<file path="src/rtl/gcm_out_axis_tx.sv">
// rtl/gcm_out_axis_tx.sv - GCM result block FIFO serialised into 32-bit AXI-Stream beats
// Optional GCM_OUT_BSWAP_EN: byte-reverse each beat for little-endian DMA layout.
module gcm_out_axis_tx #(
    parameter int GCM_BLK_BITS   = 128,
    parameter int AXIS_DATA_BITS = 32,
    parameter int FIFO_DEPTH     = 4
) (
    input  logic                      clk,
    input  logic                      reset,
    input  logic [GCM_BLK_BITS-1:0]   gcm_out_blk,
    input  logic                      gcm_out_store_blk,
    input  logic                      gcm_done,
    output logic                      controller_out_ready,
    output logic [AXIS_DATA_BITS-1:0] m_axis_tdata,
    output logic                      m_axis_tvalid,
    output logic                      m_axis_tlast,
    input  logic                      m_axis_tready,
    output logic                      overflow_err,
    output logic                      busy
);

    localparam int BEATS  = GCM_BLK_BITS / AXIS_DATA_BITS;
    localparam int BEAT_W = $clog2(BEATS);
    localparam int PTR_W  = $clog2(FIFO_DEPTH);
    localparam int CNT_W  = PTR_W + 1;
    localparam int NBYTES = AXIS_DATA_BITS / 8;
    localparam logic [BEAT_W-1:0] LAST_BEAT = BEAT_W'(BEATS - 1);

    logic [GCM_BLK_BITS-1:0] mem_blk_q [FIFO_DEPTH];
    logic [FIFO_DEPTH-1:0]   mem_last_q;

    logic [PTR_W-1:0]  wr_ptr_q, wr_ptr_d;
    logic [PTR_W-1:0]  rd_ptr_q, rd_ptr_d;
    logic [CNT_W-1:0]  count_q, count_d;
    logic [BEAT_W-1:0] beat_cnt_q, beat_cnt_d;
    logic              overflow_q, overflow_d;

    logic                      full, empty, push, pop, handshake;
    logic [GCM_BLK_BITS-1:0]   head_blk;
    logic                      head_last;
    logic [AXIS_DATA_BITS-1:0] beat_word, out_word;

    assign full      = (count_q == CNT_W'(FIFO_DEPTH));
    assign empty     = (count_q == '0);
    assign head_blk  = mem_blk_q[rd_ptr_q];
    assign head_last = mem_last_q[rd_ptr_q];

    // A pop in the same cycle does not open a slot: ready depends on count only.
    assign push      = gcm_out_store_blk && !full;
    assign handshake = !empty && m_axis_tready;
    assign pop       = handshake && (beat_cnt_q == LAST_BEAT);

    always_comb begin
        beat_word = '0;
        for (int k = 0; k < BEATS; k++) begin
            if (beat_cnt_q == BEAT_W'(k)) begin
                beat_word = head_blk[GCM_BLK_BITS-1-k*AXIS_DATA_BITS -: AXIS_DATA_BITS];
            end
        end
    end

`ifdef GCM_OUT_BSWAP_EN
    always_comb begin
        out_word = '0;
        for (int b = 0; b < NBYTES; b++) begin
            out_word[8*b +: 8] = beat_word[AXIS_DATA_BITS-8-8*b +: 8];
        end
    end
`else
    assign out_word = beat_word;
`endif

    always_comb begin
        wr_ptr_d   = wr_ptr_q;
        rd_ptr_d   = rd_ptr_q;
        count_d    = count_q;
        beat_cnt_d = beat_cnt_q;
        overflow_d = overflow_q;

        if (push) begin
            wr_ptr_d = wr_ptr_q + PTR_W'(1);
        end
        if (gcm_out_store_blk && full) begin
            overflow_d = 1'b1;
        end
        if (handshake) begin
            beat_cnt_d = (beat_cnt_q == LAST_BEAT) ? '0 : beat_cnt_q + BEAT_W'(1);
        end
        if (pop) begin
            rd_ptr_d = rd_ptr_q + PTR_W'(1);
        end
        unique case ({push, pop})
            2'b10:   count_d = count_q + CNT_W'(1);
            2'b01:   count_d = count_q - CNT_W'(1);
            default: count_d = count_q;
        endcase
    end

    always_ff @(posedge clk or negedge reset) begin
        if (!reset) begin
            wr_ptr_q   <= '0;
            rd_ptr_q   <= '0;
            count_q    <= '0;
            beat_cnt_q <= '0;
            overflow_q <= 1'b0;
        end else begin
            wr_ptr_q   <= wr_ptr_d;
            rd_ptr_q   <= rd_ptr_d;
            count_q    <= count_d;
            beat_cnt_q <= beat_cnt_d;
            overflow_q <= overflow_d;
        end
    end

    // Storage needs no reset: nothing is read out while count is zero.
    always_ff @(posedge clk) begin
        if (push) begin
            mem_blk_q[wr_ptr_q]  <= gcm_out_blk;
            mem_last_q[wr_ptr_q] <= gcm_done;
        end
    end

    assign controller_out_ready = !full;
    assign m_axis_tvalid        = !empty;
    assign m_axis_tdata         = empty ? '0 : out_word;
    assign m_axis_tlast         = !empty && head_last && (beat_cnt_q == LAST_BEAT);
    assign overflow_err         = overflow_q;
    assign busy                 = !empty;

endmodule

</file>
<file path="config.mk">
export PLATFORM = asap7
export DESIGN_NAME = gcm_out_axis_tx
export DESIGN_NICKNAME = d
export VERILOG_FILES = /design/src/rtl/gcm_out_axis_tx.sv
export SDC_FILE = /design/constraint.sdc
export NUM_CORES = 1
export LEC_CHECK = 0
export BUFFER_PORTS_ARGS = -buffer_cell BUFx2_ASAP7_75t_R
export CAP_MARGIN = 0
export CORE_MARGIN = 1
export CORE_UTILIZATION = 61
export CORNER = TC
export DETAILED_ROUTE_END_ITERATION = 10
export PLACE_DENSITY = 0.91
export SYNTH_ARGS = -nofsm -noshare
export SYNTH_HDL_FRONTEND = slang
export SYNTH_SLANG_ARGS = --single-unit
export TNS_END_PERCENT = 5
</file>
<file path="constraint.sdc">
# times in ps, capacitances in fF
create_clock -name clk -period 310 [get_ports clk]
set_clock_uncertainty 5 [all_clocks]
set_input_delay 31 -clock clk [delete_from_list [all_inputs] [get_ports clk]]
set_output_delay 31 -clock clk [all_outputs]
set_load 2 [all_outputs]
</file>
* Word-level counts from Yosys, hierarchy flattened
Memories as Yosys holds them, arrays and structs flattened.
Index checks and enable logic that the tools add are counted.
** Operators by class
- $add $sub $neg :: 5
- $lt $le $gt $ge :: 3
- Eq/ne operators :: 6
- Mux-type cells :: 14
- Reduce and logical (&&, ||, !) cells :: 12
** Operators by type and width (count)
- 2-to-1 mux 32 bit :: 5
- logical AND 1 bit :: 7
- adder 2 x 1 -> 2 bit, second input constant :: 3
- equality test 2 bit, second input constant :: 3
- < comparator 2 x 3 -> 1 bit, second input constant :: 2
- one-hot mux 3 bit (2 select lines) :: 1
- bitwise mux 4 bit :: 1
- equality test 2 x 1 -> 1 bit, second input constant :: 2
- 2-to-1 mux 1 bit :: 4
- adder 3 x 1 -> 3 bit, second input constant :: 1
- equality test 3 bit, second input constant :: 1
- logical NOT 3 bit :: 1
- subtractor 3 x 1 -> 3 bit, second input constant :: 1
- binary-select mux 1 bit (select 2 bit) :: 1
- demux 1 bit (select 2 bit) :: 1
- greater-or-equal comparator 2 x 1 -> 1 bit, second input constant :: 1
- logical NOT 1 bit :: 2
- logical NOT 2 bit :: 1
- 2-to-1 mux 2 bit :: 1
- nonzero test 2 bit :: 1
** Word-level totals
- Register bits after elaboration :: 14
- Bits in writable memories :: 512
- Input port bits :: 133
- Output and inout bits :: 37
- Logic and storage cells :: 47
- Memories kept :: 1
** Memories
- mem_blk_q :: words 4, bits a word 128, read ports 1, clocked after Yosys merged registers in 0, write ports 1, line 29 : logic [GCM_BLK_BITS-1:0] mem_blk_q [FIFO_DEPTH];

* Longest topological paths before layout
Gate-level depths: netlist of the first run.
- Depth after elaboration :: 6
- Mapped depth :: 8
- Mapped depth without buffers :: 5

* Worst setup path after synthesis of the first run
No wires, ideal clock.
- Path kind :: register to output
- Start :: register rd_ptr_q[1]
- End :: output port m_axis_tdata[0]
- Data arrival time :: 262.0 ps
- Required time :: 274.0 ps
- Setup slack :: 12.0 ps
- Cell stages (with the launch flop) :: 6
- Path buffers :: 1
- Path through :: DFFASRHQNx1 -> BUFx2 -> AND3x2 -> OA211x2 -> OR5x1 -> OA211x2
** On the way
- Word-level cells in the longest chain between the ends :: 6
** RTL lines
- start: declaration :: line 33 : logic [PTR_W-1:0] rd_ptr_q, rd_ptr_d;
- start signal: assignment :: line 108 : rd_ptr_q <= rd_ptr_d;
- memory read (4 x 128 bit) *
- 2-to-1 mux 32 bit (3 in a row) :: line 56 : if (beat_cnt_q == BEAT_W'(k)) begin
- 2-to-1 mux 32 bit * :: line 56
- 2-to-1 mux 32 bit * :: line 125 : assign m_axis_tdata = empty ? '0 : out_word;
- end: declaration :: line 14 : output logic [AXIS_DATA_BITS-1:0] m_axis_tdata,
Mark *: on every way between the ends. The rest lies on a longest branch, timed or not.

* Worst setup path after layout of the first run
- Start :: register rd_ptr_q[0]
- End :: output port m_axis_tdata[7]
Same word-level chain as after synthesis.

==> key figures, run 1 <==
Clocking
  • Reg clk slew, reported paths: ~22 ps
  • CTS tree: done
  • Clk root buf: BUFx8
  • H-Tree Depth: 1
  • Sink Count: approximately 530
  • CTS Buffer Depth: 3
  • Skew-Pair Late Insertion Delay: about 110 ps
  • TritonCTS buffer count: 28

Worst hold path
  • Hold crit path type: primary input to register

Synthesis
  • FFs w/ async S/R, synth: 0.0190
  • Mean Syn Cell Area: 0.131 um^2
  • Gate Count Post-Synth: between 2000 and 3000
  • Area contributors post-synth: DFFHQNx1, AO21x1, NOR2x1
  • Area leader, netlist: DFFHQNx1
  • Post-Syn Area: ~350 um^2
  • Primary FF master, synth: DFFHQNx1
  • Yosys Warn Count: 1
  • Yosys cell types: 32
  • Sequential area share after synthesis: 0.437
  • Top cell type's share of synthesized area: 0.426
  • Seq cells post-synth: 526

Global route
  • GR M3 Demand/Resource: 0.347
  • Gr busiest metal: M2
  • Grt M4 use: 0.0483
  • Largest net degree at the start of global routing: 119
  • GR Util M2: 0.368
  • Grt total ovfl: 0
  • GRT Overall Usage: 0.165
  • Vias in the first global route: ~27000
  • First-pass GRT wire length: about 14000 um

Power
  • NetSw: 0.00469 W
  • Clock group share of total power: 0.118
  • PwrDens: slightly below 30000 nW/um^2
  • Lkg Pwr: ~370 nW
  • VDD IR-drop max: 13800 uV
  • Cell-internal power: between 0.007 and 0.008 W
  • Switch share: 0.369
  • Logic pwr share: 0.516
  • Reg power frac: 0.365

Critical path
  • Levels on crit path: 10
  • Crit path max-delay family: buffers and inverters
  • Reg2reg path depth: 6
  • WP data required: about 270 ps
  • Critical-path top delay cell: DFFASRHQNx1
  • Startpoint types: register
  • Arr. time, crit path: 431 ps
  • Crit path from: rd_ptr_q[0]$_DFFE_PN0P_
  • Worst-path maximum fanout: 7
  • FF-to-FF End: mem_blk_q[1][73]$_DFFE_PP_
  • Crit-path max cell delay: 67 ps
  • Kind of critical path: register to primary output
  • Cell mode on critical path: BUFx12f
  • CP Buf/Inv Count: 6
  • Internal reg-to-reg setup slack: -67 ps
  • Worst setup path endpoint: m_axis_tdata[7]
  • Worst path cell trace: BUFx6f, BUFx12f, BUFx12f, BUFx12f, BUFx12f, NAND2x2, OA211x2, OA21x2, AO221x1, BUFx3
  • Reg2Reg Launch Point: count_q[0]$_DFFE_PN0P_
  • Worst Setup End Kind: primary output

Routing
  • Drt pass-1 iters: 5
  • Initial drt markers: around 1000
  • DRC Markers: 0
  • Vias: 29300
  • Vias per cell: slightly above 8
  • Routed WL: between 9000 and 10000 um
  • Routed Antenna Nets: 0
  • Avg WL per Cell: roughly 2.8 um

STA
  • Final setup violation count: just over 200
  • Final Hold Fails: 2
  • Fmax: 2140 MHz
  • Final worst-path cycle share: 1.50
  • Worst-Margin Slew: around 320 ps
  • Unrepaired setup endpoints after global routing: true
  • Post-layout minimum cycle time: about 470 ps
  • Slew Viols, Final: 0
  • Setup ws final: -157 ps
  • Hold_ws: -1.22 ps
  • Slew HR: 0.00363

Floorplanning
  • Die area: around 680 um^2
  • Core area: roughly 570 um^2
  • Die Wd: between 20 and 30 um
  • Die Span Y: 26.1 um
  • Top Ports: 170
  • FP Rows: 88
  • Initial Util: 0.618

Status
  • Failing checks: negative hold slack, negative setup slack
  • Status: finished, violations left

Final layout
  • Area delta synth->final: 20.5%
  • Final instance area: 426 um^2
  • Share of cells above drive strength 1: 0.369
  • # nets final: between 3000 and 4000
  • Diodes inserted: 0
  • Finished Layout Cells: 3568

Run
  • Max capacitance violation total: 0

Place
  • Placed insts: around 3000
  • DP HPWL: around 5700 um
  • IO Port Bufs: 169
  • Placed instance area: 363 um^2
  • Dpl ws: -44.1 ps
  • Placer Congestion: just over 0.6
[worst min path at each step]
stage | start | endpoint | slack (ps) | cells past startpoint
4_1_cts | gcm_out_blk[3] | mem_blk_q[3][3]$_DFFE_PP_ | 0.003 | 5
6_report | gcm_out_blk[49] | mem_blk_q[2][49]$_DFFE_PP_ | -1 | 5
3_3_place_gp | reset | overflow_err$_DFFE_PN0P_ | 30 | 1
3_5_place_dp | reset | overflow_err$_DFFE_PN0P_ | 31 | 1
2_1_floorplan | reset | beat_cnt_q[0]$_DFFE_PN0P_ | 5 | 0
5_1_grt | gcm_out_blk[42] | mem_blk_q[0][42]$_DFFE_PP_ | 0.5 | 5
[repair_timing]
action / in CTS / in global routing
pin swaps: 27 / 32
setup endpoints to repair: 116 / 416
setup buffers: 13 / 9
gates resized for setup: 100 / 64
gates cloned: 8 / 10
hold endpoints to repair: 534 / 19
hold buffers: 517 / 10
[tightest hold or removal path, cell delays in order]
cell and delay (ps):
BUFx2 15, BUFx2 18, BUFx2 18, BUFx2 22, AO21x1 22
[cell usage in the layout (no fill, tap or decap), drive strengths merged]
| master | netlist | layout |
|---|---|---|
| AOI211 | 1 | 1 |
| OR3 | 2 | 2 |
| OR5 | 9 | 9 |
| OA211 | 215 | 215 |
| OR4 | 23 | 23 |
| OR2 | 2 | 2 |
| DFFHQN | 516 | 516 |
| CKINVDC | 0 | 2 |
| NAND2 | 223 | 223 |
| AND3 | 11 | 11 |
| TIEHI | 1 | 10 |
| NOR2 | 391 | 391 |
| AO221 | 23 | 23 |
| AOI221 | 9 | 9 |
| BUF | 234 | 901 |
| INV | 216 | 229 |
| DFFASRHQN | 10 | 10 |
| AND4 | 121 | 121 |
| AOI21 | 25 | 25 |
| XNOR2 | 7 | 7 |
| AO21 | 558 | 558 |
| OAI21 | 10 | 10 |
| AND2 | 58 | 58 |
| OA21 | 36 | 36 |
[state kept, by name, summed over array words and instances (netlist names)]
| name | flops |
|---|---|
| mem_last_q | 4 |
| count_q | 3 |
| beat_cnt_q | 2 |
| rd_ptr_q | 2 |
| wr_ptr_q | 2 |
| mem_blk_q | 512 |
| overflow_err | 1 |
[through the flow]
| step | TNS (ps) | power (W) | util |
|---|---|---|---|
| after CTS | -4418 | 0.0122 | 0.735 |
| after detailed placement | -1204 | 0.0103 | 0.635 |
| after global placement | -1097 | 0.0102 | 0.635 |
| after floorplan | 0 | 0.00939 | - |
| final | -9075 | 0.0127 | 0.745 |
| after global routing | -9502 | 0.0129 | 0.745 |
[synthesized netlist by cell type, types with 10 or more instances]
cell           n
AND3x1        10
OA211x2      215
DFFHQNx1     516
AO221x1       23
AND4x1       121
BUFx2        120
BUFx12f       32
NAND2x1      222
OR4x1         23
BUFx4f        11
BUFx3         63
AND2x2        57
OA21x2        36
AOI21x1       25
AO21x1       558
DFFASRHQNx1   10
INVx1        214
OAI21x1       10
NOR2x1       391
[per-layer routing]
metal,routed length [um],vias to the layer above,share of wire
M7,0,-,0
M3,4940,3222,0.50
M1,-,10500,-
M5,406,0,0.041
M2,2860,15300,0.29
M4,1740,360,0.18
M6,0,0,0
[cell type report]
| type | instances | area, um^2 |
|---|---|---|
| Sequential cell | 526 | 154 |
| Fill cell | 1925 | 145 |
| Clock buffer | 37 | 10.3 |
| Timing Repair Buffer | 864 | 78.4 |
| Tie cell | 10 | 0.437 |
| Multi-Input combinational cell | 1724 | 165 |
| Clock inverter | 15 | 2.16 |
| Inverter | 216 | 9.61 |
| Tap cell | 176 | 5.13 |
[power by group through the flow]
stage                     Clock, W  Sequential (W)  Combinational (W)
final                      0.00150         0.00463            0.00655
after global routing       0.00153         0.00467            0.00673
after CTS                  0.00147         0.00459            0.00614
after detailed placement         0         0.00466            0.00564
after global placement           0         0.00464            0.00557
after floorplan                  0         0.00458            0.00481
[cell families after synthesis]
family          after synthesis  synth area share
compound gates              877             0.246
other cells                   1          0.000124
flops                       526             0.437
xor+xnor                      7           0.00318
simple gates                840             0.215
buf+inv                     450            0.0980
No activity file was read; power rests on OpenSTA's default activity.
==> inputs of run 2 (changes only) <==
PLACE_DENSITY = 0.82   (was 0.91)
clock period = 530 ps   (was 310 ps; I/O delays follow)
==> key figures, run 2 (synthesis gave the netlist of run 1 again) <==
Status
  • Status: finished, violations left
  • Failing checks: negative setup slack

Critical path
  • Kind of critical path: register to primary output
  • FF-to-FF End: mem_blk_q[2][83]$_DFFE_PP_
  • Arr. time, crit path: 497 ps (+67 ps)
  • Worst Setup End Kind: primary output
  • Startpoint types: register
  • Worst-path maximum fanout: 123 (+116)
  • Internal reg-to-reg setup slack: 113 ps (+180 ps)
  • Crit path from: rd_ptr_q[0]$_DFFE_PN0P_
  • Reg2Reg Launch Point: count_q[1]$_DFFE_PN0P_
  • Worst setup path endpoint: m_axis_tdata[13]
  • WP data required: 472 ps (+198 ps)
  • Reg2reg path depth: 6 (unchanged)

Global route
  • First-pass GRT wire length: 13200 um (-8.4%)
  • Grt total ovfl: 0 (unchanged)
  • Vias in the first global route: 23600 (-11%)
  • Largest net degree at the start of global routing: 124 (+4.2%)
  • GRT Overall Usage: 0.153 (-0.0117)

STA
  • Slew HR: 0.00984 (+0.00621)
  • Final worst-path cycle share: 1.05
  • Post-layout minimum cycle time: about 560 ps
  • Worst-Margin Slew: 317 ps (-1.99 ps)
  • Final setup violation count: 12 (-94%)
  • Setup ws final: -25.4 ps (+131 ps)
  • Fmax: 1800 MHz
  • Unrepaired setup endpoints after global routing: false
  • Slew Viols, Final: 0 (unchanged)
  • Final Hold Fails: 0 (-2)

Worst hold path
  • Hold crit path type: primary input to register

Routing
  • Vias per cell: 8.17 (-0.71%)
  • Drt pass-1 iters: 4 (-1)
  • Vias: 26500 (-9.8%)
  • DRC Markers: 0 (unchanged)
  • Avg WL per Cell: 2.73 um (-2.1%)
  • Routed Antenna Nets: 0 (unchanged)
  • Routed WL: 8850 um (-11%)
  • Initial drt markers: 798 (-19%)

Clocking
  • CTS Buffer Depth: 3 (unchanged)
  • TritonCTS buffer count: 28 (unchanged)
  • Sink Count: 526 (unchanged)
  • CTS tree: done
  • Clk root buf: BUFx8
  • Reg clk slew, reported paths: 18 ps (-4 ps)
  • Skew-Pair Late Insertion Delay: 103 ps (-4 ps)
  • H-Tree Depth: 1 (unchanged)

Place
  • IO Port Bufs: 169 (unchanged)
  • Placed instance area: 351 um^2 (-3.3%)
  • Placer Congestion: 0.589 (-3.4%)
  • Placed insts: 2863 (-3.0%)
  • Dpl ws: 98.3 ps (+142 ps)
  • DP HPWL: 5380 um (-6.1%)

Final layout
  • FF+latch area: 154 um^2 (unchanged)
  • Multi-input logic area: 164 um^2 (-0.63%)
  • Final core utilization: 0.681 (-0.0647)
  • Largest register FFs: 512 (unchanged)
  • Biggest regs: mem_blk_q (512), mem_last_q (4), count_q (3)
  • Area delta synth->final: 10.1%
  • Share of cells above drive strength 1: 0.297 (-0.0721)
  • Diodes inserted: 0 (unchanged)
  • Commonest non-fill, non-tap cell in the layout: AO21x1
  • Commonest cells after routing, fill and taps aside: AO21x1, DFFHQNx1, BUFx2, NOR2x1, NAND2x1
  • # nets final: 3175 (-9.4%)
  • Fill cells: 2749 (+43%)
  • Finished Layout Cells: 3240 (-9.2%)
  • Top reg by flops: mem_blk_q
  • Final instance area: 389 um^2 (-8.7%)

Floorplanning
  • Initial Util: 0.618 (unchanged)
  • Die area: 679 um^2 (unchanged)
  • Top Ports: 170 (unchanged)
  • FP Rows: 88 (unchanged)
  • Die Wd: 26.1 um (unchanged)
  • Core area: 571 um^2 (unchanged)
  • Die Span Y: 26.1 um (unchanged)

Power
  • PwrDens: 17700 nW/um^2 (-41%)
  • Lkg Pwr: 318 nW (-14%)
  • VDD IR-drop max: 8990 uV (-35%)
  • Total power: 0.00687 W (-46%)

Run
  • Max capacitance violation total: 0 (unchanged)
## run 2: cell count changes in the layout (fill, tap and decap cells not counted), sizes merged
cell and delta:
CKINVDC -1, BUF -317, INV -10
## run 2: repair_timing
action                                  4_1_cts  5_1_grt
setup buffers                                 0        3
endpoints found under the hold margin       530       13
endpoints found under the setup margin       28       30
pin swaps                                     0        0
gates resized for setup                       4        5
cloned                                        0        0
hold buffers                                309       13
## run 2: report_power, final
| group | total [W] | switching [W] | internal, W |
|---|---|---|---|
| clock | 0.000939 | 0.000419 | 0.000520 |
| sequential | 0.00268 | 0.000411 | 0.00227 |
| combinational | 0.00325 | 0.00167 | 0.00157 |
## run 2: area by class of cell
class                      instances  share of cell area
multi-input combinational       1724               0.423
clock buffer                      48              0.0334
tie                               10             0.00113
clock inverter                     4             0.00139
tap                              176              0.0132
inverter                         216              0.0246
timing repair buffer             536               0.107
sequential                       526               0.397
## run 2: per-stage QoR
stage                     hold WS [ps]  setup TNS, ps
after global routing             0.225              0
after detailed placement          50.9              0
after global placement            50.2              0
final                             1.28           -126
after floorplan                   26.8              0
after CTS                       0.0145         -0.692
## run 2: worst min path at each step
stage | startpoint | to | slack [ps] | cells after the start
finish | gcm_out_blk[49] | mem_blk_q[1][49]$_DFFE_PP_ | 1 | 4
global route | gcm_out_blk[57] | mem_blk_q[1][57]$_DFFE_PP_ | 0.2 | 4
CTS | gcm_out_blk[50] | mem_blk_q[1][50]$_DFFE_PP_ | 0.01 | 4
detailed placement | overflow_err$_DFFE_PN0P_ | overflow_err$_DFFE_PN0P_ | 51 | 1
global placement | overflow_err$_DFFE_PN0P_ | overflow_err$_DFFE_PN0P_ | 50 | 1
floorplan | reset | beat_cnt_q[0]$_DFFE_PN0P_ | 27 | 0
## run 2: critical path, stage by stage (launching register included)
cell and delay [ps]:
DFFASRHQNx1 61, BUFx6f 26, BUFx12f 25, OA211x2 75, OR5x1 50, OA211x2 39
BUFx2 23
## run 2: layer usage
metal	GRT usage	vias up	wire, um
M7	0	-	0
M6	0	0	6
M2	0.360	14200	2880
M4	0.0444	191	1420
M3	0.314	2283	4270
M1	-	9829	-
M5	0.0283	6	265
